### src/rtl/uart_core_cfg.sv
// uart_core_cfg: runtime-configurable UART transmitter and receiver.
// One shared oversample tick drives both directions. Frame format
// (data length, parity, stop bits) is latched per frame, so a controller
// can reprogram it at any time without corrupting a frame in flight.
module uart_core_cfg #(
    parameter int DLEN_MAX = 9,
    parameter int DIV_W    = 16,
    parameter int OVS      = 16
) (
    input  logic                          clk,
    input  logic                          rstn,
    input  logic [DIV_W-1:0]              i_div,
    input  logic [$clog2(DLEN_MAX+1)-1:0] i_dlen,
    input  logic [1:0]                    i_par,
    input  logic                          i_stop2,
    output logic                          o_tx,
    input  logic                          i_wvalid,
    output logic                          o_wready,
    input  logic [DLEN_MAX-1:0]           i_wdata,
    input  logic                          i_rxs,
    output logic                          o_rvalid,
    input  logic                          i_rready,
    output logic [DLEN_MAX-1:0]           o_rdata,
    output logic                          o_perr,
    output logic                          o_ferr,
    output logic                          o_brk,
    output logic                          o_rovr
);

    localparam int LW = $clog2(DLEN_MAX + 1);
    localparam int TW = $clog2(OVS);
    localparam logic [DLEN_MAX-1:0] ALL_ONES = '1;

    typedef enum logic [2:0] {TX_IDLE, TX_START, TX_DATA, TX_PARITY, TX_STOP} tx_state_t;
    typedef enum logic [2:0] {RX_IDLE, RX_START, RX_DATA, RX_PARITY, RX_STOP, RX_WAIT_HIGH} rx_state_t;

    // Tick generator state
    logic [DIV_W-1:0] tick_cnt;
    logic [DIV_W-1:0] div_cur;
    logic [DIV_W-1:0] div_eff;
    logic             tick;

    // Shared configuration decode
    logic [LW-1:0]       dlen_eff;
    logic [DLEN_MAX-1:0] wdata_masked;

    // TX state
    tx_state_t           tx_state;
    logic [TW-1:0]       tx_tcnt;
    logic [LW-1:0]       tx_bcnt;
    logic [DLEN_MAX-1:0] tx_sh;
    logic [LW-1:0]       tx_dlen;
    logic                tx_par_en;
    logic                tx_pbit;
    logic                tx_stop2;
    logic                tx_second;
    logic                tx_armed;
    logic                tx_last;

    // RX state
    rx_state_t           rx_state;
    logic [TW-1:0]       rx_tcnt;
    logic [LW-1:0]       rx_bcnt;
    logic [DLEN_MAX-1:0] rx_sh;
    logic [LW-1:0]       rx_dlen;
    logic [1:0]          rx_par;
    logic                rx_ones;
    logic                rx_zero;
    logic                rx_perr;
    logic                rx_sample;
    logic                rx_fin;

    assign div_eff      = (i_div == '0) ? DIV_W'(1) : i_div;
    assign tick         = (tick_cnt == div_cur - DIV_W'(1));
    assign dlen_eff     = (i_dlen < LW'(5)) ? LW'(5) :
                          (i_dlen > LW'(DLEN_MAX)) ? LW'(DLEN_MAX) : i_dlen;
    assign wdata_masked = i_wdata & ~(ALL_ONES << dlen_eff);
    assign tx_last      = (tx_tcnt == TW'(OVS - 1));
    assign rx_sample    = tick && ((rx_state == RX_START) ? (rx_tcnt == TW'(OVS/2 - 1))
                                                          : (rx_tcnt == TW'(OVS - 1)));
    assign rx_fin       = (rx_state == RX_STOP) && rx_sample;

    // Free-running tick counter; a new divisor is picked up only at wrap
    always_ff @(posedge clk or negedge rstn) begin
        if (!rstn) begin
            tick_cnt <= '0;
            div_cur  <= DIV_W'(1);
        end else if (tick) begin
            tick_cnt <= '0;
            div_cur  <= div_eff;
        end else begin
            tick_cnt <= tick_cnt + DIV_W'(1);
        end
    end

    // Transmit FSM: format latched on accept, each bit held for OVS ticks
    always_ff @(posedge clk or negedge rstn) begin
        if (!rstn) begin
            tx_state  <= TX_IDLE;
            tx_tcnt   <= '0;
            tx_bcnt   <= '0;
            tx_sh     <= '0;
            tx_dlen   <= LW'(5);
            tx_par_en <= 1'b0;
            tx_pbit   <= 1'b0;
            tx_stop2  <= 1'b0;
            tx_second <= 1'b0;
            tx_armed  <= 1'b0;
            o_tx      <= 1'b1;
            o_wready  <= 1'b0;
        end else begin
            case (tx_state)
                TX_IDLE: begin
                    o_tx     <= 1'b1;
                    o_wready <= 1'b1;
                    if (i_wvalid && o_wready) begin
                        o_wready  <= 1'b0;
                        tx_sh     <= wdata_masked;
                        tx_dlen   <= dlen_eff;
                        tx_par_en <= (i_par == 2'b01) || (i_par == 2'b10);
                        tx_pbit   <= (i_par == 2'b01) ? ~^wdata_masked : ^wdata_masked;
                        tx_stop2  <= i_stop2;
                        tx_armed  <= 1'b0;
                        tx_state  <= TX_START;
                    end
                end
                TX_START: begin
                    if (tick) begin
                        if (!tx_armed) begin
                            tx_armed <= 1'b1;
                            o_tx     <= 1'b0;
                            tx_tcnt  <= '0;
                        end else if (tx_last) begin
                            tx_tcnt  <= '0;
                            o_tx     <= tx_sh[0];
                            tx_sh    <= tx_sh >> 1;
                            tx_bcnt  <= LW'(1);
                            tx_state <= TX_DATA;
                        end else begin
                            tx_tcnt <= tx_tcnt + TW'(1);
                        end
                    end
                end
                TX_DATA: begin
                    if (tick) begin
                        if (tx_last) begin
                            tx_tcnt <= '0;
                            if (tx_bcnt == tx_dlen) begin
                                if (tx_par_en) begin
                                    o_tx     <= tx_pbit;
                                    tx_state <= TX_PARITY;
                                end else begin
                                    o_tx      <= 1'b1;
                                    tx_second <= 1'b0;
                                    tx_state  <= TX_STOP;
                                end
                            end else begin
                                o_tx    <= tx_sh[0];
                                tx_sh   <= tx_sh >> 1;
                                tx_bcnt <= tx_bcnt + LW'(1);
                            end
                        end else begin
                            tx_tcnt <= tx_tcnt + TW'(1);
                        end
                    end
                end
                TX_PARITY: begin
                    if (tick) begin
                        if (tx_last) begin
                            tx_tcnt   <= '0;
                            o_tx      <= 1'b1;
                            tx_second <= 1'b0;
                            tx_state  <= TX_STOP;
                        end else begin
                            tx_tcnt <= tx_tcnt + TW'(1);
                        end
                    end
                end
                TX_STOP: begin
                    if (tick) begin
                        if (tx_last) begin
                            tx_tcnt <= '0;
                            if (tx_stop2 && !tx_second) begin
                                tx_second <= 1'b1;
                            end else begin
                                tx_state <= TX_IDLE;
                                o_wready <= 1'b1;
                            end
                        end else begin
                            tx_tcnt <= tx_tcnt + TW'(1);
                        end
                    end
                end
                default: tx_state <= TX_IDLE;
            endcase
        end
    end

    // Receive FSM: mid-bit sampling, format latched at start-bit detect
    always_ff @(posedge clk or negedge rstn) begin
        if (!rstn) begin
            rx_state <= RX_IDLE;
            rx_tcnt  <= '0;
            rx_bcnt  <= '0;
            rx_sh    <= '0;
            rx_dlen  <= LW'(5);
            rx_par   <= 2'b00;
            rx_ones  <= 1'b0;
            rx_zero  <= 1'b0;
            rx_perr  <= 1'b0;
        end else begin
            if (tick && (rx_state != RX_IDLE) && (rx_state != RX_WAIT_HIGH)) begin
                rx_tcnt <= rx_sample ? '0 : rx_tcnt + TW'(1);
            end
            case (rx_state)
                RX_IDLE: begin
                    if (!i_rxs) begin
                        rx_state <= RX_START;
                        rx_tcnt  <= '0;
                        rx_dlen  <= dlen_eff;
                        rx_par   <= i_par;
                        rx_sh    <= '0;
                        rx_bcnt  <= '0;
                        rx_ones  <= 1'b0;
                        rx_zero  <= 1'b1;
                        rx_perr  <= 1'b0;
                    end
                end
                RX_START: begin
                    if (rx_sample) begin
                        rx_state <= i_rxs ? RX_IDLE : RX_DATA;
                    end
                end
                RX_DATA: begin
                    if (rx_sample) begin
                        rx_sh[rx_bcnt] <= i_rxs;
                        rx_ones        <= rx_ones ^ i_rxs;
                        rx_zero        <= rx_zero & ~i_rxs;
                        rx_bcnt        <= rx_bcnt + LW'(1);
                        if (rx_bcnt == rx_dlen - LW'(1)) begin
                            rx_state <= ((rx_par == 2'b01) || (rx_par == 2'b10)) ? RX_PARITY : RX_STOP;
                        end
                    end
                end
                RX_PARITY: begin
                    if (rx_sample) begin
                        rx_perr  <= (rx_par == 2'b01) ? ~(rx_ones ^ i_rxs) : (rx_ones ^ i_rxs);
                        rx_zero  <= rx_zero & ~i_rxs;
                        rx_state <= RX_STOP;
                    end
                end
                RX_STOP: begin
                    if (rx_sample) begin
                        rx_state <= i_rxs ? RX_IDLE : RX_WAIT_HIGH;
                    end
                end
                RX_WAIT_HIGH: begin
                    if (i_rxs) begin
                        rx_state <= RX_IDLE;
                    end
                end
                default: rx_state <= RX_IDLE;
            endcase
        end
    end

    // Output holding register: a completed frame is dropped if the held word is unread
    always_ff @(posedge clk or negedge rstn) begin
        if (!rstn) begin
            o_rvalid <= 1'b0;
            o_rdata  <= '0;
            o_perr   <= 1'b0;
            o_ferr   <= 1'b0;
            o_brk    <= 1'b0;
            o_rovr   <= 1'b0;
        end else begin
            o_rovr <= 1'b0;
            if (rx_fin) begin
                if (!o_rvalid || i_rready) begin
                    o_rvalid <= 1'b1;
                    o_rdata  <= rx_sh;
                    o_perr   <= rx_perr;
                    o_ferr   <= ~i_rxs;
                    o_brk    <= rx_zero & ~i_rxs;
                end else begin
                    o_rovr <= 1'b1;
                end
            end else if (o_rvalid && i_rready) begin
                o_rvalid <= 1'b0;
            end
        end
    end

endmodule

### config.mk
export PLATFORM = asap7
export DESIGN_NAME = uart_core_cfg
export DESIGN_NICKNAME = d
export VERILOG_FILES = /design/src/rtl/uart_core_cfg.sv
export SDC_FILE = /design/constraint.sdc
export NUM_CORES = 1
export LEC_CHECK = 0
export BUFFER_PORTS_ARGS = -buffer_cell BUFx2_ASAP7_75t_R
export CORE_MARGIN = 1
export CORE_UTILIZATION = 35
export CORNER = BC
export CTS_BUF_LIST = BUFx16f_ASAP7_75t_R
export DETAILED_ROUTE_END_ITERATION = 6
export HOLD_SLACK_MARGIN = 2.0
export RECOVER_POWER = 25
export SETUP_SLACK_MARGIN = 50.0
export SLEW_MARGIN = 20
export SYNTH_ARGS = -nofsm -noshare
export SYNTH_HDL_FRONTEND = slang
export SYNTH_SLANG_ARGS = --single-unit
### constraint.sdc
# times in ps, capacitances in fF
create_clock -name clk -period 518 [get_ports clk]
set_input_delay 103.6 -clock clk [delete_from_list [all_inputs] [get_ports clk]]
set_output_delay 103.6 -clock clk [all_outputs]
set_load 10 [all_outputs]
# == Yosys cells after proc, flatten, opt, wreduce, memory -nomap -nowiden ==
# Cells that the tools add are included.
# word_totals
regBits,106
mem_bits_rw,0
latchBits,0
n_memories,0
output_inout_bits,16
rom_bits,0
# classes
eq_ne,46
n_mul,0
n_mux,106
div,0
reduce_logical,48
bitwise,6
magnitude_cmp,4
addsub,7
shifts,1
# ops
cell,count
2-to-1 mux 9 bit,9
2-to-1 mux 4 bit,18
2-to-1 mux 3 bit,22
"inequality test 2 bit, second input constant",22
2-to-1 mux 1 bit,38
2-to-1 mux 16 bit,2
case mux 9 bit (3 select lines),1
case mux 4 bit (2 select lines),3
AND reduction 7 bit,3
case mux 3 bit (6 select lines),1
case mux 9 bit (2 select lines),1
"adder 16 x 1 -> 16 bit, second input constant",1
"adder 4 x 1 -> 4 bit, second input constant",4
equality test 16 bit,1
logical NOT 16 bit,1
nonzero test 2 bit,8
"subtractor 16 x 1 -> 16 bit, second input constant",1
case mux 3 bit (5 select lines),1
AND reduction 3 bit,5
"equality test 3 x 2 -> 1 bit, second input constant",4
AND reduction 12 bit,1
case mux 1 bit (2 select lines),5
AND reduction 10 bit,1
bitwise AND 9 bit,1
37 further kinds,64

# == Longest topological paths before layout ==
# Gate-level depths: netlist of run 1.
# logic_depth
depth_word,8
depth_mapped,10
depth_no_buf,8

# == Worst setup path before layout of run 1 ==
# No wires, ideal clock.
# synth_timing
kind,reg-to-reg
startpoint,register div_cur[6]
endpoint,register o_ferr
setup_slack_ps,214.1
synth_period_minus_slack_ps,303.9
setup_ps,14.8
path_stages_with_launch,9
arrival_ps,289.1
path_buffers,1
required_ps,503.2
path_cell_list,DFFASRHQNx1 AND4x2 AND4x1 XNOR2x2 OR5x1 OR5x1 NOR2x1 BUFx2 OA21x2
# synth_via
elab_chain_cells,5
# synth_rtl
item,line,source
from (decl),39,logic [DIV_W-1:0] div_cur;
from (signal assigned),90,div_cur <= div_eff;
subtractor 16 x 1 -> 16 bit,74,assign tick = (tick_cnt == div_cur - DIV_W'(1));
equality test 16 bit,74,
logical AND 1 bit,79,assign rx_sample = tick && ((rx_state == RX_START) ? (rx_tcnt == TW'(OVS/2 - 1))
logical AND 1 bit,81,assign rx_fin = (rx_state == RX_STOP) && rx_sample;
AND reduction 2 bit (no line),n/a,
to (signal assigned),283,o_ferr <= ~i_rxs;
to (decl),25,"output logic o_ferr,"
# No other way between the ends.
# A chain may end at the register's enable or synchronous reset.

# == Worst setup path in the final report of run 1 ==
# layout_timing
startpoint,register div_cur[0]
endpoint,register tx_tcnt[1]
# layout_via
elab_chain_cells,4
# layout_rtl
item,line,source
subtractor 16 x 1 -> 16 bit (*),74,
equality test 16 bit (*),74,
inequality test 2 x 1 -> 1 bit (no line) or inequality test 2 bit (tied branches),n/a,
AND reduction 3 bit (no line) (*),n/a,
to (signal assigned),140,tx_tcnt <= tx_tcnt + TW'(1);
to (signal assigned),163,tx_tcnt <= tx_tcnt + TW'(1);
to (signal assigned),175,tx_tcnt <= tx_tcnt + TW'(1);
to (decl),49,logic [TW-1:0] tx_tcnt;
# Every way passes the cells marked *; elsewhere a longest branch is shown, timed or not.

==> results of run 1 <==
## routing by layer
metal | routed length, um | global-route usage [%]
M2 | 823 | 16.10
M3 | 887 | 12.06
M4 | 120 | 1.667
M5 | 34 | 1.380
M6 | 0 | 0
M7 | 0 | 0
## power by group through the flow
stage / logic, mW / clock network, mW / registers (mW)
finish: 0.425 / 0.300 / 0.361
detailed placement: 0.425 / 0 / 0.365
floorplan: 0.401 / 0 / 0.342
CTS: 0.426 / 0.304 / 0.361
global route: 0.445 / 0.311 / 0.365
global placement: 0.423 / 0 / 0.366
## path summary, 6_finish.rpt
check                                             from                     end  slack (ps)
worst max register to register  div_cur[0]$_DFFE_PN1P_  tx_tcnt[1]$_DFFE_PN0P_         122
worst min register to register       o_brk$_DFFE_PN0P_       o_brk$_DFFE_PN0P_          38
min in group asynchronous                         rstn  o_rdata[5]$_DFFE_PN0P_          92
worst min-delay path                 o_brk$_DFFE_PN0P_       o_brk$_DFFE_PN0P_          38
worst max-delay path            div_cur[0]$_DFFE_PN1P_  tx_tcnt[1]$_DFFE_PN0P_         122
max in group asynchronous                         rstn  div_cur[0]$_DFFE_PN1P_         309
## sequential cells by signal, indices dropped and copies added (netlist names), 9 cells and up
| name | count |
|---|---|
| div_cur | 16 |
| tick_cnt | 16 |
| o_rdata | 9 |
| rx_sh | 9 |
| tx_sh | 9 |
## worst max-delay path, delay by kind of cell, from the launching register on
family	cells	cell delay, ps
simple gates	5	199
flops	1	57
compound gates	2	48
buf+inv	1	38
xor+xnor	1	27
## cell usage in the layout (no fill, tap or decap), types with 3 or more instances in the layout
cell type      n
DFFASRHQNx1  106
TIEHIx1      106
INVx1         78
NAND2x1       56
OA21x2        55
AO21x1        54
BUFx2         54
AND3x1        43
AND2x2        37
OR3x1         36
XNOR2x2       34
NOR2x1        30
XOR2x2        20
AND4x1        17
AO32x1        16
AOI21x1       13
OR4x1         12
OR2x2         11
OAI21x1       10
BUFx16f        9
AND5x1         7
NAND3x1        6
AOI211x1       6
OAI22x1        6
OR5x1          5
BUFx3          4
AND4x2         3
OR3x2          3
OA211x2        3
## area by class of cell
type                       count  area [sq um]  share of cell area, %
sequential                   106         40.18                  35.19
tap                          124         3.616                  3.167
timing repair buffer          58         4.287                  3.754
tie                          106         4.636                  4.061
clock buffer                   9         2.887                  2.528
clock inverter                 7        0.8456                 0.7406
multi-input combinational    505         54.31                  47.57
inverter                      78         3.412                  2.988
## cell families after synthesis
group | count (synthesis) | share of synthesized area, %
and+or+nand+nor | 274 | 25.91
buffers and inverters | 112 | 6.138
DFF | 106 | 39.90
xor gates and xnor gates | 56 | 8.946
AOI/OAI and AO/OA | 175 | 19.06
other | 1 | 0.04343
==> PnR_summary.wiki, run 1 <==
{| class="wikitable"
! Metric !! Value
|-
| Status || completed
|-
| Sequential Power Share || 33.3%
|-
| Max Slew Vio Count || 0
|-
| Minimum clock period after layout || 396.5 ps
|-
| Global-route wire length before repair || 3.038 mm
|-
| Largest area contributor in the synthesized netlist || DFFASRHQNx1
|-
| Gp weighted congestion || 0.5679
|-
| H-tree level count || 3
|-
| Endpoint class of the critical path || register
|-
| List of most frequent post-synthesis cells || DFFASRHQNx1 (106), INVx1 (78), NAND2x1 (56)
|-
| Total power || 1.086 mW
|-
| Drt pass-1 iters || 4
|-
| Async set-or-reset flop fraction in the synthesized netlist || 100.0%
|-
| Die ar. || approximately 360 sq um
|-
| Slowest CP cell || OR4x1
|-
| Setup skew after layout || 3.763 ps
|-
| Number of buffers created by CTS || 9
|-
| Cell chosen for the clock root || BUFx16f
|-
| Cell Int Power || between 600 and 700 uW
|-
| Gate power share || 39.1%
|-
| Hold WS || 38.28 ps
|-
| Average cell area after synthesis || 0.1391 sq um
|-
| Design area || 114.2 sq um
|-
| Post-synthesis register bit count || about 110
|-
| Crit-path max FO || 16
|-
| Distinct cells, synth || 42
|-
| Post-route insts no fill || just under 1000
|-
| Horizontal extent of the die || 18.96 um
|-
| Start-to-end type of the worst setup path || register to register
|-
| Depth of the worst hold-timing path || 1
|-
| Leading register cell type out of synthesis || DFFASRHQNx1
|-
| Worst-Margin Slew || 144.2 ps
|-
| Post-synthesis cell count || 724
|-
| IO Count || 53
|-
| Share of the clock period used by the worst path after layout || 76.54%
|-
| # hold bufs at CTS || 0
|-
| Power density of the placed cells || 9508 mW/mm^2
|-
| Highest ir drop seen on vdd || 0.003694 V
|-
| Count of filler cells inserted in the layout || 1437
|-
| Dominant cell by count in the synthesized netlist || DFFASRHQNx1
|-
| PortBufs || 52
|-
| Largest stage delay on the critical path || 62 ps
|-
| Power spent charging and discharging nets || 410.5 uW
|-
| DR vias/cell || a little under 7
|-
| RSZ-0062 raised after global routing || no
|-
| Number of nets with antenna violations after routing || 0
|-
| Worst skew pair latency || slightly below 40 ps
|-
| DRC || 0
|-
| Part of the Yosys area used for sequential elements || 39.90%
|-
| Final Hold Fails || 0
|-
| CTS Sinks || 106
|-
| Total track usage || 6.371%
|-
| Average wire per cell in the routed design || 1.879 um
|-
| Number of placed instances with taps included || 977
|-
| Leftover overflow at the end of global routing || 0
|-
| Vias post-DR || roughly 7000
|-
| Signal arrival time at the worst endpoint || 421 ps
|-
| Clock network fraction of total power || between 20% and 30%
|-
| Antenna fix cells || 0
|-
| Achievable Freq || 2522 MHz
|-
| Setup TNS Final || 0 ps
|-
| Gates resized, CTS repair || 0
|-
| DRT Wirelength || roughly 1.9 mm
|-
| Fraction of power spent switching nets || 37.81%
|-
| Clock tree from TritonCTS || done
|-
| Minimum setup slack in the final design || about 120 ps
|-
| Number of buffers inserted by post-CTS setup repair || 0
|-
| Static Leakage || 60.84 nW
|-
| Deepest clock path buffer count || 2
|-
| Number of DRC markers in iteration 0 || 243
|-
| Die H || 18.96 um
|-
| Synth warnings || 1
|-
| Number of global-route vias before repair || roughly 6200
|-
| Max-Slew Margin vs Limit || 54.94%
|-
| Max-capacitance violation count || 0
|-
| Setup crit start kind || register
|-
| Ratio of cells with drive above 1 in the final layout || 29.34%
|-
| Clock-pin slew reported for the worst setup and hold paths after clock tree synthesis || 11 ps
|-
| Synthesis-to-finish area growth || 13.36%
|-
| Number of core rows || 62
|-
| Critical path, cell by cell || AND4x2 -> AND4x1 -> XNOR2x2 -> OR5x1 -> OR4x1 -> BUFx3 -> AO21x2 -> NOR2x1 -> AO22x2
|-
| Maximum number of pins on one net before global-route repair || 45
|-
| Initial core utilization || 35.60%
|-
| Register-to-Register Path Depth || 9
|-
| Floorplan Core Area || 282.9 sq um
|-
| Pre-CTS setup slack || ~130 ps
|-
| Setup-failing EPs final || 0
|-
| Sum of net half-perimeters after detailed placement || ~1.4 mm
|-
| Path type of the worst min-delay path || register to register
|-
| Yosys top cell area share || approximately 40%
|-
| Largest cells by area after synthesis || DFFASRHQNx1 (40%), OA21x2 (5.6%), XNOR2x2 (5.4%)
|-
| Utilization of the core after routing || 40.35%
|-
| Instance area after placement || 110.5 sq um
|-
| Required time worst endpoint || ~540 ps
|-
| Netlist area before placement || approximately 100 sq um
|-
| Net count of the finished layout || 901
|}
Note: power is estimated with default switching activity, not from simulation.
==> inputs of run 2 (changes only) <==
Clock period 518 ps to 400 ps, I/O delays scaled along.
==> run 2 against run 1 <==
Hold slack gained 0.11 ps; global-route usage grew 0.15 points; flip-flop and latch count is the same; clock power grew 29%; clock skew grew 0.87 ps; critical path depth shrank 1; routed wire length grew 1.9%; sequential share of layout area shrank 0.32 points; worst setup slack lost 61 ps; final area grew 0.91%; count of clock-buffer cells in the layout is the same; first-iteration DRC count shrank 29%.
==> PnR_summary.wiki, run 2 (synthesis gave the netlist of run 1 again) <==
{| class="wikitable"
! Metric !! Value
|-
| Status || completed (unchanged)
|-
| DR vias/cell || 6.903 (was 6.887)
|-
| Highest ir drop seen on vdd || 0.004007 V (was 0.003694 V)
|-
| Top cell family by delay on the critical path || simple AND/OR/NAND/NOR gates (unchanged)
|-
| Share of the clock period used by the worst path after layout || 84.93% (was 76.54%)
|-
| H-tree level count || 3 (unchanged)
|-
| DRT Wirelength || 1.902 mm (was 1.866 mm)
|-
| Die H || 18.96 um (unchanged)
|-
| Highest metal layer with signal wires || M5 (unchanged)
|-
| Horizontal extent of the die || 18.96 um (unchanged)
|-
| Maximum number of pins on one net before global-route repair || 47 (was 45)
|-
| Worst skew pair latency || 40 ps (about the same)
|-
| Setup-failing EPs final || 0 (unchanged)
|-
| Deepest clock path buffer count || 2 (unchanged)
|-
| Endpoint class of the critical path || register (unchanged)
|-
| M2 Routed Length || 822 um (was 823 um)
|-
| Minimum setup slack in the final design || 60.29 ps (was 121.5 ps)
|-
| Capture instance of the worst register-to-register path || div_cur[12]$_DFFE_PN0P_ (was tx_tcnt[1]$_DFFE_PN0P_)
|-
| Critical path, cell by cell || AND4x2 -> AND4x1 -> XNOR2x2 -> OR5x1 -> OR4x1 -> BUFx3 -> NAND2x1 -> OA21x2 (was AND4x2 -> AND4x1 -> XNOR2x2 -> OR5x1 -> OR4x1 -> BUFx3 -> AO21x2 -> NOR2x1 -> AO22x2)
|-
| Setup TNS Final || 0 ps (unchanged)
|-
| Gp weighted congestion || 0.5661 (was 0.5679)
|-
| Setup crit start kind || register (unchanged)
|-
| RSZ-0062 raised after global routing || no (unchanged)
|-
| Power density of the placed cells || 12210 mW/mm^2 (was 9508 mW/mm^2)
|-
| Reg-to-reg critical path startpoint || div_cur[1]$_DFFE_PN0P_ (was div_cur[0]$_DFFE_PN1P_)
|-
| Initial core utilization || 35.60% (unchanged)
|-
| Number of gates on the worst path with buffers counted || 8 (was 9)
|-
| PortBufs || 52 (unchanged)
|-
| Number of DRC markers in iteration 0 || 173 (was 243)
|-
| DRC || 0 (unchanged)
|-
| Ratio of cells with drive above 1 in the final layout || 30.23% (was 29.34%)
|-
| Leftover overflow at the end of global routing || 0 (unchanged)
|-
| Largest stage delay on the critical path || 57 ps (was 62 ps)
|-
| Drt pass-1 iters || 2 (was 4)
|-
| Critical path buffer and inverter count || 1 (unchanged)
|-
| Die ar. || 359.6 sq um (unchanged)
|-
| Achievable Freq || 2944 MHz (was 2522 MHz)
|-
| Count of filler cells inserted in the layout || 1476 (was 1437)
|-
| Crit-path max FO || 22 (was 16)
|-
| Critical Path Source || div_cur[1]$_DFFE_PN0P_ (was div_cur[0]$_DFFE_PN1P_)
|-
| Final Hold Fails || 0 (unchanged)
|-
| Floorplan Core Area || 282.9 sq um (unchanged)
|-
| Biggest regs || div_cur x16, tick_cnt x16 (unchanged)
|-
| Max-capacitance violation count || 0 (unchanged)
|-
| Total track usage || 6.522% (was 6.371%)
|-
| Static Leakage || 62.16 nW (was 60.84 nW)
|-
| Synthesis-to-finish area growth || 14.39% (was 13.36%)
|-
| Start-to-end type of the worst setup path || register to register (unchanged)
|-
| Number of buffers created by CTS || 9 (unchanged)
|-
| Pre-CTS setup slack || 56.02 ps (was 127.6 ps)
|-
| M3 routed WL || 924 um (was 887 um)
|-
| Path type of the worst min-delay path || register to register (unchanged)
|-
| Sum of net half-perimeters after detailed placement || 1.420 mm (was 1.405 mm)
|-
| Required time worst endpoint || 426 ps (was 543 ps)
|-
| Commonest non-fill, non-tap cells in the layout || DFFASRHQNx1 (106), TIEHIx1 (106), INVx1 (79) (was DFFASRHQNx1 (106), TIEHIx1 (106), INVx1 (78))
|-
| Cell chosen for the clock root || BUFx16f (unchanged)
|-
| Net count of the finished layout || 912 (was 901)
|-
| Vias post-DR || 6931 (was 6839)
|-
| Signal arrival time at the worst endpoint || 366 ps (was 421 ps)
|-
| IO Count || 53 (unchanged)
|-
| Slowest CP cell || DFFASRHQNx1 (was OR4x1)
|-
| Max Slew Vio Count || 0 (unchanged)
|-
| Number of global-route vias before repair || 6277 (was 6157)
|-
| Antenna fix cells || 0 (unchanged)
|-
| Global-route wire length before repair || 3.093 mm (was 3.038 mm)
|-
| Minimum clock period after layout || 339.7 ps (was 396.5 ps)
|-
| Setup skew after layout || 4.638 ps (was 3.763 ps)
|-
| Max-Slew Margin vs Limit || 39.68% (was 54.94%)
|-
| Average wire per cell in the routed design || 1.894 um (was 1.879 um)
|-
| Worst-Margin Slew || 193.0 ps (was 144.2 ps)
|-
| Register-to-Register Setup Slack || 60 ps (was 122 ps)
|-
| Clock-pin slew reported for the worst setup and hold paths after clock tree synthesis || 17 ps (was 11 ps)
|-
| CTS Sinks || 106 (unchanged)
|-
| Critical path destination || div_cur[12]$_DFFE_PN0P_ (was tx_tcnt[1]$_DFFE_PN0P_)
|-
| Number of core rows || 62 (unchanged)
|-
| M4 WL post-DR || 118 um (was 120 um)
|-
| Number of nets with antenna violations after routing || 0 (unchanged)
|-
| Clock tree from TritonCTS || done (unchanged)
|-
| Register-to-Register Path Depth || 8 (was 9)
|}
run 2: area by class of cell:
type                       count  area (sq um)  area share (%)
clock buffer                   9         2.887           2.506
clock inverter                 7        0.8456          0.7340
inverter                      78         3.412           2.961
multi-input combinational    505         54.37           47.19
sequential                   106         40.18           34.88
tap                          124         3.616           3.138
tie                          106         4.636           4.024
timing repair buffer          69         5.263           4.568
run 2: timing repair:
item                                    in CTS  in global routing
hold buffers                                 0                  0
resized for setup                            0                  1
endpoints found under the setup margin       0                 26
setup buffers                                0                  6
run 2: metrics by stage:
stage / instance area, sq um / hold slack, ps / util, % / power, mW / std cells
after floorplan: 105.3 / 36.88 / - / 0.9623 / 829
after global placement: 110.9 / 38.46 / 39.20 / 1.022 / 982
after detailed placement: 110.9 / 38.96 / 39.20 / 1.024 / 982
after CTS: 114.6 / 39.17 / 40.52 / 1.413 / 998
after global routing: 115.2 / 40.88 / 40.72 / 1.454 / 1004
final: 115.2 / 38.39 / 40.72 / 1.407 / 1004
run 2: how the worst min path moves through the flow:
stage | slack [ps] | end | startpoint | cells past startpoint
2_1_floorplan | 37 | o_brk$_DFFE_PN0P_ | o_brk$_DFFE_PN0P_ | 1
3_3_place_gp | 38 | o_brk$_DFFE_PN0P_ | o_brk$_DFFE_PN0P_ | 1
3_5_place_dp | 39 | o_brk$_DFFE_PN0P_ | o_brk$_DFFE_PN0P_ | 1
4_1_cts | 39 | o_brk$_DFFE_PN0P_ | o_brk$_DFFE_PN0P_ | 1
5_1_grt | 41 | o_tx$_DFFE_PN1P_ | o_tx$_DFFE_PN1P_ | 1
6_report | 38 | o_brk$_DFFE_PN0P_ | o_brk$_DFFE_PN0P_ | 1
run 2: power breakdown:
part           internal (mW)  switching (mW)
combinational          0.267           0.285
clock                  0.216           0.171
sequential             0.391          0.0758
total                  0.875           0.532
run 2: metal layers:
metal	vias to the layer above	global-route usage, %
M7	-	0
M6	0	0
M5	0	1.505
M4	32	1.483
M3	277	12.70
M2	3936	16.18
M1	2686	-
==> inputs of run 3 (changes only) <==
Clock period 400 ps to 300 ps, I/O delays scaled along.
==> run 3 against run 2 <==
Register-to-register slack worse by 56 ps; utilization is 2.8 points higher; global-route usage is 0.31 points higher; critical endpoint is now rx_sh[6]$_DFFE_PN0P_.
==> PnR_summary.wiki, run 3 (synthesis gave the netlist of run 1 again) <==
{| class="wikitable"
! Metric !! Value
|-
| Leftover overflow at the end of global routing || 0 (unchanged)
|-
| Setup-failing EPs final || 0 (unchanged)
|-
| Total power || 1.831 mW (was 1.407 mW)
|-
| Average wire per cell in the routed design || 1.864 um (was 1.894 um)
|-
| DR vias/cell || 6.696 (was 6.903)
|-
| Synthesis-to-finish area growth || 22.34% (was 14.39%)
|-
| DRT Wirelength || 1.985 mm (was 1.902 mm)
|-
| Maximum number of pins on one net before global-route repair || 30 (was 47)
|-
| Number of DRC markers in iteration 0 || 210 (was 173)
|-
| Count of filler cells inserted in the layout || 1422 (was 1476)
|-
| Max-Slew Margin vs Limit || 65.55% (was 39.68%)
|-
| Signal arrival time at the worst endpoint || 329 ps (was 366 ps)
|-
| Worst-Margin Slew || 110.2 ps (was 193.0 ps)
|-
| Worst skew pair latency || 41 ps (was 40 ps)
|-
| IO Count || 53 (unchanged)
|-
| Path type of the worst min-delay path || input port to register (was register to register)
|-
| Power density of the placed cells || 14860 mW/mm^2 (was 12210 mW/mm^2)
|-
| Required time worst endpoint || 333 ps (was 426 ps)
|-
| CTS Sinks || 106 (unchanged)
|-
| Biggest regs || div_cur x16, tick_cnt x16 (unchanged)
|-
| Floorplan Core Area || 282.9 sq um (unchanged)
|-
| Highest ir drop seen on vdd || 0.004781 V (was 0.004007 V)
|-
| Final Hold Fails || 0 (unchanged)
|-
| Number of buffers created by CTS || 9 (unchanged)
|-
| Clock tree from TritonCTS || done (unchanged)
|-
| Net count of the finished layout || 974 (was 912)
|-
| Minimum clock period after layout || 295.7 ps (was 339.7 ps)
|-
| Die H || 18.96 um (unchanged)
|-
| Number of core rows || 62 (unchanged)
|-
| Die ar. || 359.6 sq um (unchanged)
|-
| Static Leakage || 72.60 nW (was 62.16 nW)
|-
| Share of the clock period used by the worst path after layout || 98.57% (was 84.93%)
|-
| Start-to-end type of the worst setup path || register to register (unchanged)
|-
| Ratio of cells with drive above 1 in the final layout || 36.56% (was 30.23%)
|-
| Endpoint class of the critical path || register (unchanged)
|-
| Total track usage || 6.836% (was 6.522%)
|-
| Commonest non-fill, non-tap cells in the layout || DFFASRHQNx1 (106), TIEHIx1 (106), INVx1 (78) (was DFFASRHQNx1 (106), TIEHIx1 (106), INVx1 (79))
|-
| Antenna fix cells || 0 (unchanged)
|-
| Crit-path max FO || 8 (was 22)
|-
| Gp weighted congestion || 0.5563 (was 0.5661)
|-
| Vias post-DR || 7131 (was 6931)
|-
| Sum of net half-perimeters after detailed placement || 1.530 mm (was 1.420 mm)
|-
| H-tree level count || 3 (unchanged)
|-
| Setup skew after layout || 4.637 ps (was 4.638 ps)
|-
| Achievable Freq || 3382 MHz (was 2944 MHz)
|-
| Global-route wire length before repair || 3.227 mm (was 3.093 mm)
|-
| PortBufs || 52 (unchanged)
|-
| Drt pass-1 iters || 4 (was 2)
|-
| Number of nets with antenna violations after routing || 0 (unchanged)
|-
| Max-capacitance violation count || 0 (unchanged)
|-
| # hold bufs at CTS || 0 (unchanged)
|-
| Number of global-route vias before repair || 6621 (was 6277)
|-
| Horizontal extent of the die || 18.96 um (unchanged)
|-
| Max Slew Vio Count || 0 (unchanged)
|-
| RSZ-0062 raised after global routing || yes (was no)
|-
| DRC || 0 (unchanged)
|-
| Initial core utilization || 35.60% (unchanged)
|-
| Hold WS || 34.37 ps (was 38.39 ps)
|-
| Status || completed (unchanged)
|-
| Deepest clock path buffer count || 2 (unchanged)
|-
| Setup crit start kind || register (unchanged)
|-
| Clock-pin slew reported for the worst setup and hold paths after clock tree synthesis || 12 ps (was 17 ps)
|-
| Cell chosen for the clock root || BUFx16f (unchanged)
|}
## run 3: changes by cell type in the layout (fill, tap and decap cells not counted), sizes merged
cell | before | now
BUF | 78 | 140
CKINVDC | 1 | 2
INV | 84 | 82
## run 3: worst paths after layout
check	startpoint	slack [ps]	end	cells after the start
worst max-delay path	div_cur[7]$_DFFE_PN0P_	4	rx_sh[6]$_DFFE_PN0P_	9
worst min-delay path	i_div[11]	34	div_cur[11]$_DFFE_PN0P_	2
worst max register to register	div_cur[7]$_DFFE_PN0P_	4	rx_sh[6]$_DFFE_PN0P_	9
worst min register to register	o_brk$_DFFE_PN0P_	38	o_brk$_DFFE_PN0P_	1
max in group asynchronous	rstn	183	div_cur[14]$_DFFE_PN0P_	2
min in group asynchronous	rstn	35	tx_sh[5]$_DFFE_PN0P_	1
## run 3: through the flow
stage               cells  cell area [sq um]  utilization (%)  setup TNS (ps)  setup slack [ps]
CTS                  1053              121.8            43.05               0             2.889
floorplan             829              107.1                -               0             9.368
global placement     1027              116.4            41.14               0             7.133
detailed placement   1027              116.4            41.14               0             6.041
global route         1065              123.2            43.55          -5.698            -1.819
finish               1065              123.2            43.55               0             4.282
## run 3: final cells by class
class | instances | area [sq um] | share of cell area [%]
Tie cell | 106 | 4.636 | 3.763
Timing Repair Buffer | 131 | 11.59 | 9.407
Clock inverter | 6 | 1.021 | 0.8283
Inverter | 78 | 3.412 | 2.769
Multi-Input combinational cell | 505 | 55.87 | 45.34
Clock buffer | 9 | 2.887 | 2.343
Sequential cell | 106 | 40.18 | 32.61
Tap cell | 124 | 3.616 | 2.935
## run 3: layer usage
metal | track usage (%) | vias to the layer above | wire [um] | share of wire [%]
M1 | - | 2806 | - | -
M2 | 16.01 | 4040 | 829 | 42
M3 | 14.15 | 253 | 1006 | 51
M4 | 1.472 | 32 | 114 | 5.7
M5 | 1.595 | 0 | 35 | 1.8
M6 | 0 | 0 | 0 | 0
M7 | 0 | - | 0 | 0
## run 3: worst max-delay path, cell delays in order, from the launching register on
cell	delay [ps]
DFFASRHQNx1	49
AND4x2	34
AND4x1	24
XNOR2x2	25
OR4x1	32
OR3x2	36
OR3x2	36
BUFx6f	19
AO21x1	15
AO21x1	15
## run 3: repair_timing
item | CTS | global route
resized for setup | 8 | 8
setup buffers | 11 | 12
cloned | 0 | 0
hold endpoints to repair | 0 | 0
pin swaps | 14 | 12
endpoints found under the setup margin | 93 | 93
## run 3: power breakdown
group	switching, mW	total [mW]	internal, mW
Clock	0.229	0.517	0.288
Combinational	0.386	0.731	0.346
Sequential	0.0761	0.582	0.506
Total	0.691	1.83	1.14
